==> src/rtl/mcdf_ctrl_regs_gen_pkg.sv <==
// Shared encodings, register map and address decode for the MCDF
// control register block.
package mcdf_regs_pkg;

  localparam logic [1:0] CMD_IDLE  = 2'b00;
  localparam logic [1:0] CMD_READ  = 2'b01;
  localparam logic [1:0] CMD_WRITE = 2'b10;

  localparam logic [31:0] CTRL_BASE     = 32'h00;
  localparam logic [31:0] STAT_BASE     = 32'h20;
  localparam logic [31:0] THRESH_BASE   = 32'h40;
  localparam logic [31:0] INT_STAT_ADDR = 32'h60;
  localparam logic [31:0] INT_EN_ADDR   = 32'h64;

  localparam int CTRL_EN_BIT   = 0;
  localparam int CTRL_PRIO_LSB = 1;

  typedef enum logic [2:0] {
    RG_NONE,
    RG_CTRL,
    RG_STAT,
    RG_THRESH,
    RG_INT_STAT,
    RG_INT_EN
  } region_e;

  typedef struct packed {
    region_e    region;
    logic [2:0] ch;
  } dec_t;

  // Per-channel banks are 32 bytes wide; channel index is addr[4:2].
  function automatic dec_t addr_decode(
    input logic [31:0] addr,
    input int          num_ch
  );
    dec_t        d;
    logic [31:0] base;
    logic        ch_ok;
    d.region = RG_NONE;
    d.ch     = addr[4:2];
    base     = {addr[31:5], 5'b0};
    ch_ok    = int'(addr[4:2]) < num_ch;
    if (addr[1:0] == 2'b00) begin
      unique case (1'b1)
        (addr == INT_STAT_ADDR): d.region = RG_INT_STAT;
        (addr == INT_EN_ADDR):   d.region = RG_INT_EN;
        (base == CTRL_BASE):
          if (ch_ok) d.region = RG_CTRL;
        (base == STAT_BASE):
          if (ch_ok) d.region = RG_STAT;
        (base == THRESH_BASE):
          if (ch_ok) d.region = RG_THRESH;
        default: d.region = RG_NONE;
      endcase
    end
    return d;
  endfunction

endpackage

==> src/rtl/mcdf_ctrl_regs_gen_ch_slice.sv <==
// One channel's CTRL/THRESH/STAT registers plus the
// low-watermark edge detector.
module mcdf_reg_ch_slice
  import mcdf_regs_pkg::*;
#(
  parameter int DATA_WIDTH   = 32,
  parameter int MARGIN_WIDTH = 8,
  parameter int FIFO_DEPTH   = 32,
  parameter int PRIO_WIDTH   = 2,
  parameter int PKGLEN_WIDTH = 3,
  parameter int THRESH_RST   = 4,
  localparam int CW = 1 + PRIO_WIDTH + PKGLEN_WIDTH
) (
  input  logic                    clk,
  input  logic                    rst_n,
  input  logic                    wr_ctrl,
  input  logic                    wr_thresh,
  input  logic [CW-1:0]           ctrl_wdata,
  input  logic [MARGIN_WIDTH-1:0] thresh_wdata,
  input  logic [MARGIN_WIDTH-1:0] margin_i,
  output logic                    en_o,
  output logic [PRIO_WIDTH-1:0]   prio_o,
  output logic [PKGLEN_WIDTH-1:0] pkglen_o,
  output logic [DATA_WIDTH-1:0]   ctrl_rd_o,
  output logic [DATA_WIDTH-1:0]   stat_rd_o,
  output logic [DATA_WIDTH-1:0]   thresh_rd_o,
  output logic                    evt_o
);

  localparam int PL_LSB = CTRL_PRIO_LSB + PRIO_WIDTH;
  localparam logic [CW-1:0] CTRL_RST =
    {{PKGLEN_WIDTH{1'b0}}, {PRIO_WIDTH{1'b1}}, 1'b1};

  logic [CW-1:0]           ctrl_q, ctrl_d;
  logic [MARGIN_WIDTH-1:0] thresh_q, thresh_d;
  logic [MARGIN_WIDTH-1:0] stat_q, stat_d;
  logic                    low_q, low_d;

  always_comb begin
    ctrl_d   = wr_ctrl ? ctrl_wdata : ctrl_q;
    thresh_d = wr_thresh ? thresh_wdata : thresh_q;
    stat_d   = margin_i;
    low_d    = stat_q < thresh_q;
  end

  always_ff @(posedge clk or negedge rst_n) begin
    if (!rst_n) begin
      ctrl_q   <= CTRL_RST;
      thresh_q <= MARGIN_WIDTH'(THRESH_RST);
      stat_q   <= MARGIN_WIDTH'(FIFO_DEPTH);
      low_q    <= 1'b0;
    end else begin
      ctrl_q   <= ctrl_d;
      thresh_q <= thresh_d;
      stat_q   <= stat_d;
      low_q    <= low_d;
    end
  end

  // Rising edge only: a margin that stays low does not re-fire.
  assign evt_o       = low_d & ~low_q;
  assign en_o        = ctrl_q[CTRL_EN_BIT];
  assign prio_o      = ctrl_q[CTRL_PRIO_LSB +: PRIO_WIDTH];
  assign pkglen_o    = ctrl_q[PL_LSB +: PKGLEN_WIDTH];
  assign ctrl_rd_o   = DATA_WIDTH'(ctrl_q);
  assign stat_rd_o   = DATA_WIDTH'(stat_q);
  assign thresh_rd_o = DATA_WIDTH'(thresh_q);

endmodule

==> src/rtl/mcdf_ctrl_regs_gen.sv <==
// MCDF register block: per-channel slices, W1C interrupt status,
// interrupt enable, read mux and bad-access error pulse.
module mcdf_ctrl_regs_gen
  import mcdf_regs_pkg::*;
#(
  parameter int NUM_CH       = 3,
  parameter int ADDR_WIDTH   = 8,
  parameter int DATA_WIDTH   = 32,
  parameter int MARGIN_WIDTH = 8,
  parameter int FIFO_DEPTH   = 32,
  parameter int PRIO_WIDTH   = 2,
  parameter int PKGLEN_WIDTH = 3,
  parameter int THRESH_RST   = 4
) (
  input  logic                           clk_i,
  input  logic                           rstn_i,
  input  logic [1:0]                     cmd_i,
  input  logic [ADDR_WIDTH-1:0]          cmd_addr_i,
  input  logic [DATA_WIDTH-1:0]          cmd_data_i,
  output logic [DATA_WIDTH-1:0]          cmd_data_o,
  output logic                           cmd_err_o,
  input  logic [NUM_CH*MARGIN_WIDTH-1:0] slv_margin_i,
  output logic [NUM_CH-1:0]              slv_en_o,
  output logic [NUM_CH*PRIO_WIDTH-1:0]   slv_prio_o,
  output logic [NUM_CH*PKGLEN_WIDTH-1:0] slv_pkglen_o,
  output logic                           irq_o
);

  localparam int CW = 1 + PRIO_WIDTH + PKGLEN_WIDTH;

  dec_t dec;
  logic is_rd, is_wr, mapped, wr_ok;

  assign dec    = addr_decode(32'(cmd_addr_i), NUM_CH);
  assign is_rd  = cmd_i == CMD_READ;
  assign is_wr  = cmd_i == CMD_WRITE;
  assign mapped = dec.region != RG_NONE;
  assign wr_ok  = is_wr && mapped && dec.region != RG_STAT;

  logic [NUM_CH-1:0]     wr_ctrl, wr_thresh, evt;
  logic [DATA_WIDTH-1:0] ctrl_rd   [NUM_CH];
  logic [DATA_WIDTH-1:0] stat_rd   [NUM_CH];
  logic [DATA_WIDTH-1:0] thresh_rd [NUM_CH];

  for (genvar g = 0; g < NUM_CH; g++) begin : g_ch
    assign wr_ctrl[g] = wr_ok && dec.region == RG_CTRL
                        && dec.ch == 3'(g);
    assign wr_thresh[g] = wr_ok && dec.region == RG_THRESH
                          && dec.ch == 3'(g);

    mcdf_reg_ch_slice #(
      .DATA_WIDTH   (DATA_WIDTH),
      .MARGIN_WIDTH (MARGIN_WIDTH),
      .FIFO_DEPTH   (FIFO_DEPTH),
      .PRIO_WIDTH   (PRIO_WIDTH),
      .PKGLEN_WIDTH (PKGLEN_WIDTH),
      .THRESH_RST   (THRESH_RST)
    ) u_slice (
      .clk          (clk_i),
      .rst_n        (rstn_i),
      .wr_ctrl      (wr_ctrl[g]),
      .wr_thresh    (wr_thresh[g]),
      .ctrl_wdata   (cmd_data_i[CW-1:0]),
      .thresh_wdata (cmd_data_i[MARGIN_WIDTH-1:0]),
      .margin_i     (slv_margin_i[g*MARGIN_WIDTH +: MARGIN_WIDTH]),
      .en_o         (slv_en_o[g]),
      .prio_o       (slv_prio_o[g*PRIO_WIDTH +: PRIO_WIDTH]),
      .pkglen_o     (slv_pkglen_o[g*PKGLEN_WIDTH +: PKGLEN_WIDTH]),
      .ctrl_rd_o    (ctrl_rd[g]),
      .stat_rd_o    (stat_rd[g]),
      .thresh_rd_o  (thresh_rd[g]),
      .evt_o        (evt[g])
    );
  end

  logic [NUM_CH-1:0]     int_stat_q, int_stat_d;
  logic [NUM_CH-1:0]     int_en_q, int_en_d;
  logic [NUM_CH-1:0]     int_clr;
  logic                  irq_q, irq_d;
  logic [DATA_WIDTH-1:0] rdata_q, rdata_d;
  logic                  err_q, err_d;
  logic [DATA_WIDTH-1:0] ch_ctrl, ch_stat, ch_thresh, rd_val;

  always_comb begin
    int_clr = '0;
    if (wr_ok && dec.region == RG_INT_STAT)
      int_clr = cmd_data_i[NUM_CH-1:0];
    // A new event on the clearing edge survives the clear.
    int_stat_d = (int_stat_q & ~int_clr) | evt;
    int_en_d   = int_en_q;
    if (wr_ok && dec.region == RG_INT_EN)
      int_en_d = cmd_data_i[NUM_CH-1:0];
    irq_d = |(int_stat_q & int_en_q);

    ch_ctrl   = '0;
    ch_stat   = '0;
    ch_thresh = '0;
    for (int i = 0; i < NUM_CH; i++) begin
      if (dec.ch == 3'(i)) begin
        ch_ctrl   = ctrl_rd[i];
        ch_stat   = stat_rd[i];
        ch_thresh = thresh_rd[i];
      end
    end

    rd_val = '0;
    unique case (dec.region)
      RG_CTRL:     rd_val = ch_ctrl;
      RG_STAT:     rd_val = ch_stat;
      RG_THRESH:   rd_val = ch_thresh;
      RG_INT_STAT: rd_val = DATA_WIDTH'(int_stat_q);
      RG_INT_EN:   rd_val = DATA_WIDTH'(int_en_q);
      default:     rd_val = '0;
    endcase

    rdata_d = is_rd ? rd_val : rdata_q;
    err_d   = (is_rd && !mapped) || (is_wr && !wr_ok);
  end

  always_ff @(posedge clk_i or negedge rstn_i) begin
    if (!rstn_i) begin
      int_stat_q <= '0;
      int_en_q   <= '0;
      irq_q      <= 1'b0;
      rdata_q    <= '0;
      err_q      <= 1'b0;
    end else begin
      int_stat_q <= int_stat_d;
      int_en_q   <= int_en_d;
      irq_q      <= irq_d;
      rdata_q    <= rdata_d;
      err_q      <= err_d;
    end
  end

  assign cmd_data_o = rdata_q;
  assign cmd_err_o  = err_q;
  assign irq_o      = irq_q;

endmodule
==> config.mk <==
export PLATFORM = ihp-sg13g2
export DESIGN_NAME = mcdf_ctrl_regs_gen
export DESIGN_NICKNAME = d
export VERILOG_FILES = /design/src/rtl/mcdf_ctrl_regs_gen_pkg.sv /design/src/rtl/mcdf_ctrl_regs_gen_ch_slice.sv /design/src/rtl/mcdf_ctrl_regs_gen.sv
export SDC_FILE = /design/constraint.sdc
export NUM_CORES = 1
export LEC_CHECK = 0
export BUFFER_PORTS_ARGS = -buffer_cell sg13g2_buf_4
export CAP_MARGIN = 20
export CELL_PAD_IN_SITES_DETAIL_PLACEMENT = 0
export CELL_PAD_IN_SITES_GLOBAL_PLACEMENT = 1
export CORE_MARGIN = 17
export CORE_UTILIZATION = 46
export DETAILED_ROUTE_END_ITERATION = 7
export GPL_TIMING_DRIVEN = 0
export MAX_ROUTING_LAYER = Metal4
export PLACE_DENSITY = 0.95
export SLEW_MARGIN = 20
export SYNTH_ARGS = -nofsm -noshare
export SYNTH_HDL_FRONTEND = slang
export SYNTH_SLANG_ARGS = --single-unit
==> constraint.sdc <==
create_clock -name clk_i -period 2.7 [get_ports clk_i]
set_input_delay 0.135 -clock clk_i [delete_from_list [all_inputs] [get_ports clk_i]]
set_output_delay 0.135 -clock clk_i [all_outputs]
set_load 0.05 [all_outputs]
==> results.yml <==
detailed_routing:
  drt-initial-drc-count: 339
  route.antenna.remaining_nets: 0
  route.detailed.wl_per_inst_um: 28.3
  route.detailed.drc: 0
  detailed_route_wl_um: 17700
  vias: 3789
  drt-vias-per-instance: 6.06
  firstDrtPassIters: 5
die:
  row_count: 34
  num_io_pins: 120
  initial_core_util: 0.476
  die-area_mm2: 0.0276
  placeableCoreArea_mm2: 0.0169
  well_tap_count: 0
  dieWidth_um: 166
  die_y_um: 166
setup_path:
  cp.arrival_ns: 1.76
  setup.worst_path.class: "in2reg"
  crit_slowest_cell: "sg13g2_dlygate4sd3_1"
  worst_path_largest_cell_delay_ns: 0.37
  crit_path_cell_trace: "dlygate4sd3_1 > buf_4 > nand2b_1 > nor4_1 > and4_1 > buf_2 > buf_8 > buf_1 > mux2_1"
  cp-end-kind: "register"
  cp.required_ns: 2.92
  timing.critical_path.fanout_max: 8
  cp-start-kind: "primary input"
timing:
  setup_viol: 0
  rsz0062_at_grt: "false"
  fin_worst_skew_ns: 0.00414
  drv_fanout: 1
  max_clock_freq_mhz: 649
  fin_setup_tns_ns: 0
  timing.final.crit_period_ns: 1.54
  finalMaxSlewViolations: 0
  worstMarginPinSlew_ns: 0.415
  finalHoldViolations: 0
  finalCritPeriodShare: 0.571
  relative_slew_slack: 0.834
placed_design:
  total_placed_cells_including_tap_cells: 566
  port_buffers: 67
  routabilityCongestion: 0.643
  place_hpwl_um: 14000
outcome:
  outcome: "finished, violations left"
  violations_in_the_final_reports: "fanout limit"
global_routing:
  gr-total-overflow: 0
  first_global_vias: 3869
  antenna_found_initial: 0
  grt_start_max_net_pins: 17
  grt_first_pass_wirelength_um: 27600
  grt_util_all_layers: 0.123
synthesis:
  synth_top_cell_area_share: 0.518
  ys_warn_count: 1
  synthMostInstantiatedCell: "sg13g2_dfrbpq_1"
  ys_ff_latch: 85
  netlist_top_cells_count: "sg13g2_dfrbpq_1, sg13g2_mux2_1, sg13g2_inv_1"
  synth_cells: 446
  synthDominantAreaCellType: "sg13g2_dfrbpq_1"
  cell_area_after_synthesis_mm2: 0.00804
  synthTopCellsByArea: "sg13g2_dfrbpq_1, sg13g2_mux2_1, sg13g2_o21ai_1"
  post_synth.cell_area_avg_um2: 18.0
  synth_flop_cell: "sg13g2_dfrbpq_1"
  ys_seq_area_frac: 0.518
  synthDistinctLibCells: 37
final_layout:
  antenna_cells_inserted: 0
  num-nets-final: 684
  fraction_of_layout_cells_with_a_size_suffix_above_1: 0.179
  area_growth_syn_to_layout_pct: 28.8
  layoutNonFillerInstCount: 625
  final_util: 0.612
power_and_ir_drop:
  max-vdd-ir-drop_mv: 2.26
  pwrdens_mw_per_mm2: 273
  p_leak_uw: 0.488
clocking:
  clockRootBuffer: "sg13g2_buf_4"
  cts.sink_count: 85
  cts_max_path_buffers: 2
  clock_pin_slew_reported_for_the_worst_setup_and_hold_paths_after_clock_tree_synthesis_ns: 0.03
  postCtsResizedCells: 0
  cts_made_buffers: 17
  cts_max_level: 4
  tritoncts: "done"
  worstSkewPairLatency_ns: 0.34
run:
  max-cap-violations: 0
worst_hold_path:
  timing.hold.worst.class: "in2reg"
==> layout make-up <==
class                      instances  area (um^2)
clock inverter                    11         59.9
buffer                            51          559
timing repair buffer             128         1700
fill                             840         6550
sequential                        85         4160
multi-input combinational        270         3090
clock buffer                      17          392
inverter                          39          214
tie                               24          174
==> cell usage in the layout, fill, tap and decap left out, types with 7 or more instances in the layout <==
cell	instances
sg13g2_a21oi_1	17
sg13g2_a221oi_1	10
sg13g2_a22oi_1	21
sg13g2_buf_1	61
sg13g2_buf_2	7
sg13g2_buf_4	72
sg13g2_buf_8	25
sg13g2_dfrbpq_1	85
sg13g2_dlygate4sd3_1	31
sg13g2_inv_1	49
sg13g2_mux2_1	56
sg13g2_nand2_1	29
sg13g2_nand2b_1	16
sg13g2_nand3_1	15
sg13g2_nor2_1	12
sg13g2_nor2b_1	16
sg13g2_o21ai_1	36
sg13g2_tielo	24
==> what timing repair did <==
action / 4_1_cts / 5_1_grt
setup buffers: 0 / 0
endpoints found under the hold margin: 34 / 4
hold buffers: 29 / 2
==> where the power goes <==
group          internal [uW]  switching (uW)
registers               1720            19.7
clock network            459             334
logic                    129             169
total                   2310             523
==> path summary, 6_finish.rpt <==
check | cells past startpoint | slack (ns) | from | to
max | 9 | 1.16 | cmd_i[0] | g_ch[0].u_slice.thresh_q[3]
min | 2 | 0.02 | cmd_data_i[4] | g_ch[1].u_slice.ctrl_q[4]
max reg2reg | 5 | 1.55 | g_ch[0].u_slice.thresh_q[0] | g_ch[0].u_slice.low_q
min reg2reg | 1 | 0.26 | g_ch[1].u_slice.low_q | int_stat_q[1]
max in group asynchronous | 5 | 1.73 | rstn_i | g_ch[0].u_slice.thresh_q[4]
min in group asynchronous | 2 | 0.16 | rstn_i | int_stat_q[0]
==> flip-flops by register name, summed over array words and instances (netlist names) <==
| signal | cells |
|---|---|
| g_ch.u_slice.stat_q | 24 |
| g_ch.u_slice.thresh_q | 24 |
| g_ch.u_slice.ctrl_q | 18 |
| cmd_data_o | 8 |
| g_ch.u_slice.low_q | 3 |
| int_en_q | 3 |
| int_stat_q | 3 |
| cmd_err_o | 1 |
| irq_o | 1 |
==> metrics by stage <==
stage          instance area, um^2  hold WS (ns)  setup slack, ns  total power [uW]
2_1_floorplan                 8200         0.167             1.57              1900
3_3_place_gp                  9180         0.227             1.43              2000
3_5_place_dp                  9390         0.227             1.04              2020
4_1_cts                      10300       0.00876             1.19              2830
5_1_grt                      10400       0.00246             1.07              2910
6_report                     10400        0.0240             1.16              2830
==> critical path: cells and delay by family <==
family	cells	cell delay, ns
buffers and inverters	5	0.84
multiplexers	1	0.21
AND/OR/NAND/NOR	3	0.57
==> per-layer routing <==
metal	GRT usage	routed length [um]
Metal2	0.229	8830
Metal3	0.134	7820
Metal4	0.00311	1050
Metal5	-	0
==> logic make-up after synthesis <==
kind of cell	Yosys count	synth area share
AO/OA/AOI/OAI	89	0.115
XOR/XNOR	3	0.00542
buffers and inverters	90	0.0962
flip-flops	85	0.518
multiplexers	56	0.126
other	1	0.000903
AND/OR/NAND/NOR	122	0.138
No activity file was read; power rests on OpenSTA's default activity.
